--- src/rtl/operand_fetch_queue_if.sv ---
// Bus bundle for operand_fetch_queue: instruction input side and decoded-operand output side.
// Handshake: a transfer happens on a rising edge where valid and ready are both 1; valid never waits on ready.
interface operand_fetch_queue_if #(
  parameter int DATA_W = 32
);
  logic              in_valid;
  logic              in_ready;
  logic [31:0]       instruction;
  logic [DATA_W-1:0] pc;
  logic              isret;
  logic              isst;
  logic              out_valid;
  logic              out_ready;
  logic [4:0]        opcode;
  logic              imm_flag;
  logic [3:0]        rd;
  logic [DATA_W-1:0] immx;
  logic [DATA_W-1:0] branch_target;
  logic [DATA_W-1:0] op1;
  logic [DATA_W-1:0] op2;

  modport master (
    output in_valid, instruction, pc, isret, isst, out_ready,
    input  in_ready, out_valid, opcode, imm_flag, rd, immx, branch_target, op1, op2
  );

  modport slave (
    input  in_valid, instruction, pc, isret, isst, out_ready,
    output in_ready, out_valid, opcode, imm_flag, rd, immx, branch_target, op1, op2
  );
endinterface

--- src/rtl/operand_fetch_queue.sv ---
// Operand-fetch stage: decode, register-file read with writeback bypass, and an output queue
// whose queued operands are patched by later writebacks.
module operand_fetch_queue #(
  parameter int DATA_W    = 32,
  parameter int OUT_DEPTH = 2,
  parameter int RET_REG   = 15,
  localparam int PW       = $clog2(OUT_DEPTH),
  localparam int CW       = $clog2(OUT_DEPTH) + 1
) (
  input  logic              clk,
  input  logic              rst_n,
  operand_fetch_queue_if.slave bus,
  input  logic              flush,
  input  logic              wb_en,
  input  logic [3:0]        wb_addr,
  input  logic [DATA_W-1:0] wb_data,
  output logic [CW-1:0]     count
);

  localparam logic [3:0] RET_A = 4'(RET_REG);

  logic [DATA_W-1:0] rf [16];

  logic [PW-1:0]     wr_ptr;
  logic [PW-1:0]     rd_ptr;
  logic [4:0]        opc_q  [OUT_DEPTH];
  logic              i_q    [OUT_DEPTH];
  logic [3:0]        rd_q   [OUT_DEPTH];
  logic [3:0]        a1_q   [OUT_DEPTH];
  logic [3:0]        a2_q   [OUT_DEPTH];
  logic [DATA_W-1:0] immx_q [OUT_DEPTH];
  logic [DATA_W-1:0] bt_q   [OUT_DEPTH];
  logic [DATA_W-1:0] op1_q  [OUT_DEPTH];
  logic [DATA_W-1:0] op2_q  [OUT_DEPTH];
  logic [OUT_DEPTH-1:0] vld;

  logic [31:0]       ins;
  logic [3:0]        a1;
  logic [3:0]        a2;
  logic [DATA_W-1:0] op1_in;
  logic [DATA_W-1:0] op2_in;
  logic [DATA_W-1:0] immx_in;
  logic [DATA_W-1:0] bt_in;
  logic              full;
  logic              accept;
  logic              pop;

  assign ins    = bus.instruction;
  assign a1     = bus.isret ? RET_A : ins[21:18];
  assign a2     = bus.isst  ? ins[25:22] : ins[17:14];
  assign op1_in = (wb_en && (wb_addr == a1)) ? wb_data : rf[a1];
  assign op2_in = (wb_en && (wb_addr == a2)) ? wb_data : rf[a2];
  assign bt_in  = bus.pc + ({{(DATA_W-27){ins[26]}}, ins[26:0]} << 2);

  always_comb begin
    immx_in = '0;
    if (ins[26]) begin
      case (ins[17:16])
        2'b00:   immx_in = {{(DATA_W-16){ins[15]}}, ins[15:0]};
        2'b01:   immx_in = DATA_W'(ins[15:0]);
        2'b10:   immx_in = DATA_W'({ins[15:0], 16'h0000});
        default: immx_in = '0;
      endcase
    end
  end

  // Ready depends only on registered occupancy, so a same-cycle pop never reopens a full queue.
  assign full          = (count == CW'(OUT_DEPTH));
  assign bus.in_ready  = !full;
  assign bus.out_valid = (count != '0);
  assign accept        = bus.in_valid && !full && !flush;
  assign pop           = bus.out_valid && bus.out_ready && !flush;

  // An entry is live when its distance from the read pointer is below the occupancy.
  always_comb begin
    for (int i = 0; i < OUT_DEPTH; i++) begin
      vld[i] = ({1'b0, PW'(i) - rd_ptr} < count);
    end
  end

  always_ff @(posedge clk or negedge rst_n) begin
    if (!rst_n) begin
      for (int i = 0; i < 16; i++) rf[i] <= '0;
    end else if (wb_en) begin
      rf[wb_addr] <= wb_data;
    end
  end

  always_ff @(posedge clk or negedge rst_n) begin
    if (!rst_n) begin
      wr_ptr <= '0;
      rd_ptr <= '0;
      count  <= '0;
    end else if (flush) begin
      wr_ptr <= '0;
      rd_ptr <= '0;
      count  <= '0;
    end else begin
      if (accept) wr_ptr <= wr_ptr + PW'(1);
      if (pop)    rd_ptr <= rd_ptr + PW'(1);
      count <= count + CW'(accept) - CW'(pop);
    end
  end

  always_ff @(posedge clk or negedge rst_n) begin
    if (!rst_n) begin
      for (int i = 0; i < OUT_DEPTH; i++) begin
        opc_q[i]  <= '0;
        i_q[i]    <= 1'b0;
        rd_q[i]   <= '0;
        a1_q[i]   <= '0;
        a2_q[i]   <= '0;
        immx_q[i] <= '0;
        bt_q[i]   <= '0;
        op1_q[i]  <= '0;
        op2_q[i]  <= '0;
      end
    end else begin
      // Late writebacks refresh operands of entries already waiting, including the head.
      if (wb_en) begin
        for (int i = 0; i < OUT_DEPTH; i++) begin
          if (vld[i] && (a1_q[i] == wb_addr)) op1_q[i] <= wb_data;
          if (vld[i] && (a2_q[i] == wb_addr)) op2_q[i] <= wb_data;
        end
      end
      if (accept) begin
        opc_q[wr_ptr]  <= ins[31:27];
        i_q[wr_ptr]    <= ins[26];
        rd_q[wr_ptr]   <= ins[25:22];
        a1_q[wr_ptr]   <= a1;
        a2_q[wr_ptr]   <= a2;
        immx_q[wr_ptr] <= immx_in;
        bt_q[wr_ptr]   <= bt_in;
        op1_q[wr_ptr]  <= op1_in;
        op2_q[wr_ptr]  <= op2_in;
      end
    end
  end

  assign bus.opcode        = opc_q[rd_ptr];
  assign bus.imm_flag      = i_q[rd_ptr];
  assign bus.rd            = rd_q[rd_ptr];
  assign bus.immx          = immx_q[rd_ptr];
  assign bus.branch_target = bt_q[rd_ptr];
  assign bus.op1           = op1_q[rd_ptr];
  assign bus.op2           = op2_q[rd_ptr];

endmodule
--- src/flat_wrapper.sv ---
// flat-port wrapper written by rule: the top's interface ports become plain ports
module operand_fetch_queue_flat 
#(
  parameter int DATA_W    = 32,
  parameter int OUT_DEPTH = 2,
  parameter int RET_REG   = 15,
  localparam int PW       = $clog2(OUT_DEPTH),
  localparam int CW       = $clog2(OUT_DEPTH) + 1
)
  (clk, rst_n, flush, wb_en, wb_addr, wb_data, count, bus_in_valid, bus_instruction, bus_pc, bus_isret, bus_isst, bus_out_ready, bus_in_ready, bus_out_valid, bus_opcode, bus_imm_flag, bus_rd, bus_immx, bus_branch_target, bus_op1, bus_op2);
  operand_fetch_queue_if #(.DATA_W(DATA_W)) bus_i ();
  input  logic clk;
  input  logic rst_n;
  input  logic flush;
  input  logic wb_en;
  input  logic [3:0] wb_addr;
  input  logic [DATA_W-1:0] wb_data;
  output logic [CW-1:0] count;
  input wire logic [$bits(bus_i.in_valid)-1:0] bus_in_valid;
  input wire logic [$bits(bus_i.instruction)-1:0] bus_instruction;
  input wire logic [$bits(bus_i.pc)-1:0] bus_pc;
  input wire logic [$bits(bus_i.isret)-1:0] bus_isret;
  input wire logic [$bits(bus_i.isst)-1:0] bus_isst;
  input wire logic [$bits(bus_i.out_ready)-1:0] bus_out_ready;
  output wire logic [$bits(bus_i.in_ready)-1:0] bus_in_ready;
  output wire logic [$bits(bus_i.out_valid)-1:0] bus_out_valid;
  output wire logic [$bits(bus_i.opcode)-1:0] bus_opcode;
  output wire logic [$bits(bus_i.imm_flag)-1:0] bus_imm_flag;
  output wire logic [$bits(bus_i.rd)-1:0] bus_rd;
  output wire logic [$bits(bus_i.immx)-1:0] bus_immx;
  output wire logic [$bits(bus_i.branch_target)-1:0] bus_branch_target;
  output wire logic [$bits(bus_i.op1)-1:0] bus_op1;
  output wire logic [$bits(bus_i.op2)-1:0] bus_op2;
  assign bus_i.in_valid = bus_in_valid;
  assign bus_i.instruction = bus_instruction;
  assign bus_i.pc = bus_pc;
  assign bus_i.isret = bus_isret;
  assign bus_i.isst = bus_isst;
  assign bus_i.out_ready = bus_out_ready;
  assign bus_in_ready = bus_i.in_ready;
  assign bus_out_valid = bus_i.out_valid;
  assign bus_opcode = bus_i.opcode;
  assign bus_imm_flag = bus_i.imm_flag;
  assign bus_rd = bus_i.rd;
  assign bus_immx = bus_i.immx;
  assign bus_branch_target = bus_i.branch_target;
  assign bus_op1 = bus_i.op1;
  assign bus_op2 = bus_i.op2;
  operand_fetch_queue #(.DATA_W(DATA_W), .OUT_DEPTH(OUT_DEPTH), .RET_REG(RET_REG)) u_core (.clk(clk), .rst_n(rst_n), .bus(bus_i), .flush(flush), .wb_en(wb_en), .wb_addr(wb_addr), .wb_data(wb_data), .count(count));
endmodule
--- config.mk ---
export PLATFORM = ihp-sg13g2
export DESIGN_NAME = operand_fetch_queue_flat
export DESIGN_NICKNAME = d
export VERILOG_FILES = /design/src/rtl/operand_fetch_queue_if.sv /design/src/rtl/operand_fetch_queue.sv /design/src/flat_wrapper.sv
export SDC_FILE = /design/constraint.sdc
export NUM_CORES = 2
export LEC_CHECK = 0
export ABC_CLOCK_PERIOD_IN_PS = 4000
export BUFFER_PORTS_ARGS = -buffer_cell sg13g2_buf_2
export CAP_MARGIN = 20
export CORE_MARGIN = 22
export CORE_UTILIZATION = 60
export DETAILED_ROUTE_END_ITERATION = 12
export PLACE_DENSITY = 0.81
export SYNTH_ARGS = -nofsm -noshare
export SYNTH_HDL_FRONTEND = slang
export SYNTH_SLANG_ARGS = --single-unit
--- constraint.sdc ---
create_clock -name clk -period 4 [get_ports clk]
set_clock_uncertainty 0.1 [all_clocks]
set_input_delay 0.6 -clock clk [delete_from_list [all_inputs] [get_ports clk]]
set_output_delay 0.6 -clock clk [all_outputs]
set_load 0.02 [all_outputs]
==> impl_results.md <==
* Outcome: finished with violations
* Failing checks: max-fanout violations
* Setup ws final at 1194 ps
* Clk Latency, worst-skew pair at 360 ps
* Ys flop type: dfrbpq_1
* IO buf count at 249
* First-pass GRT wire length at 266500 um
* Die width at 413.5 um
* Antenna diodes at 0
* Residual DRC count at 0
* PD cells at 290.4 nW/um2
* NumNets Final at 4483
* Hold Path Origin: u_core.bt_q[40]
* Cts repair resizes at 0
* RSZ-0062 raised after global routing: false
* Critical path launch point: u_core.rd_ptr
* Worst Path Required at 3300 ps
* DR WL/cell at 41.24 um
* Synthesis-stage register bit count at 808
* Hold WC Path Type: reg2reg
* Syn nets at 3972
* Crit path largest cell delay at 300 ps
* WL final at 180800 um
* Setup CP Type: reg2out
* DRC marker count from the first detailed-route iteration at 2258
* Height of the die at 413.5 um
* Starting Density at 0.6052
* Num Clock Sinks at 808
* Core Area at 135300 um2
* Clock period minus worst slack at 2806 ps
* CP Cell Sequence: buf_1, buf_1, buf_1, buf_1, mux2_1, buf_2
* Yosys warns at 1
* Top-count cell post-synth: mux2_1
* First drt pass iteration count at 5
* Max_cap viols at 0
* CTS root buf: buf_16
* RR Startpoint: u_core.count[0]
* Post-synth cell types at 35
* Fmax at 356.4 MHz
* Worst Path Arrival at 2110 ps
* Vias in the first global route at 33331
* Max Slew Vio Count at 0
* R2R depth at 10
* Rows at 97
* # Taps at 0
* DRT antenna net count at 0
* Count of final setup violators at 0
* Max-fanout violation count at 1
* WHS Endpoint: u_core.bt_q[40]
* Seq/Total Area, Yosys at 0.4833
* Mean Syn Cell Area at 21.20 um2
* CTS max path bufs at 3
* Vias at 33362
* Largest net degree at the start of global routing at 17
* VDD IR max at 3.709 mV
* Slew @ Worst Pin at 1133 ps
* Worst-path clk slew at 20 ps
* Gr usage total at 0.1332
* Antenna violations before repair at 1
* Synth top cells by count: 942 x mux2_1, 808 x dfrbpq_1, 376 x o21ai_1
* Cell taking the most area after synthesis: dfrbpq_1
* Post-Synthesis Cells at 3864
* Crit start category: flop
* Metal3 Wirelength at 82310 um
* Buffers and inverters on the worst path at 5
* Hold Crit Depth at 2
* I/O Pins at 250
* CTS tree: built
* Top post-synthesis cells by area: dfrbpq_1 48%, mux2_1 21%, mux4_1 10%
* TNS Setup at 0 ps
* Slew headroom at 0.5482
* Mapped Area at 81900 um2
* Metal4 routed wirelength at 9311 um
* Period Utilization, post-route at 0.7016
* Postcts setup bufs at 0
* Yosys top cell area share at 0.4833
* Slowest-stage cell, CP: buf_1
* Total Power at 0.02635 W
* CTS buffer count at 118
* Die ar. at 171000 um2
* P_leak at 3536 nW
* WL Metal2 at 89010 um
* DP Worst Slack at 967.2 ps
* DP HPWL at 135400 um
* Placement Cell Area at 84870 um2
* Vias per cell at 7.610
* Fillcell total at 5648
* Worst path top cell family by delay: buffers and inverters
* Post-Route Utilization at 0.6703
* CP most frequent cell: buf_1
* Crit-path max FO at 8
* Final Cell Area at 90730 um2
* Flop-to-flop setup slack at 1780 ps
* Reg-to-Reg End: u_core.immx_q[45]
* CTS H-tree depth at 4
* Hold buffer count at cts at 0
* Share of cells above drive strength 1 at 0.09466
* GRT overflow at 0
* Final hold violations at 0
* RePlAce Congestion at 0.5810
* Area Growth Syn to Fin at 10.77%
* Critical Path Sink Type: output pin
## layout make-up
| class | instances | area [um2] | share of cell area |
|---|---|---|---|
| Clock buffer | 129 | 5851 | 0.06450 |
| Multi-Input combinational cell | 2543 | 38250 | 0.4216 |
| Timing Repair Buffer | 879 | 6906 | 0.07612 |
| Sequential cell | 808 | 39580 | 0.4363 |
| Inverter | 25 | 136.1 | 0.001500 |
## flip-flops by register name (all words and copies together), names as in the netlist
| register | flops |
|---|---|
| u_core.a1_q | 8 |
| u_core.wr_ptr | 1 |
| u_core.bt_q | 64 |
| u_core.rd_ptr | 1 |
| u_core.i_q | 2 |
| u_core.opc_q | 10 |
| u_core.rf | 512 |
| u_core.immx_q | 64 |
| u_core.count | 2 |
| u_core.op2_q | 64 |
| u_core.rd_q | 8 |
| u_core.a2_q | 8 |
| u_core.op1_q | 64 |
## tightest hold or removal path: stages, from the launching register on
cell	delay, ps
dfrbpq_1	170
nand2_1	40
o21ai_1	40
## how the worst max path moves through the flow
| stage | to | slack, ps | cells after the start |
|---|---|---|---|
| 2_1_floorplan | u_core.bt_q[52] | 1760 | 15 |
| 6_report | bus_op1[3] | 1190 | 6 |
| 3_5_place_dp | u_core.op2_q[49] | 970 | 12 |
| 5_1_grt | bus_op1[3] | 980 | 6 |
| 4_1_cts | bus_op1[5] | 1110 | 6 |
| 3_3_place_gp | u_core.op2_q[59] | 1010 | 12 |
## power by group
group / total (W) / switching (W) / internal [W]
Clock: 0.00709 / 0.00241 / 0.00467
Sequential: 0.0146 / 0.000963 / 0.0136
Combinational: 0.00466 / 0.00214 / 0.00252
Total: 0.0263 / 0.00551 / 0.0208
## routing by layer
layer,vias to the layer above,GRT usage,share of wire
Metal5,-,0,0.00085
Metal4,16,0.007091,0.052
Metal3,1298,0.2161,0.46
Metal2,16200,0.3199,0.49
Metal1,15848,-,-
## cell families after synthesis
family	after synthesis	synth area share
and+or+nand+nor	689	0.06923
AOI/OAI and AO/OA	619	0.07496
buffers and inverters	513	0.04969
muxes	1158	0.3092
xor gates and xnor gates	77	0.01365
DFF	808	0.4833
## layout by cell type (no fill, tap or decap), drive strengths merged
cell type / instances
a21o: 20
a221oi: 79
xnor2: 58
or3: 2
and2: 30
or4: 5
a21oi: 136
nor4: 10
nor2: 110
or2: 10
and3: 10
xor2: 19
buf: 1008
o21ai: 376
mux2: 942
a22oi: 8
and4: 3
dfrbpq: 808
inv: 25
nand4: 25
nor2b: 77
nand2b: 18
nor3: 26
nand3b: 5
nand2: 325
mux4: 216
nand3: 33
## through the flow
stage / std cells / hold slack [ps]
finish: 4384 / 179.4
global route: 4384 / 193.1
CTS: 4384 / 182.1
detailed placement: 4255 / 175.4
global placement: 4255 / 170.0
floorplan: 3864 / 162.3
Note: power is estimated with default switching activity, not from simulation.
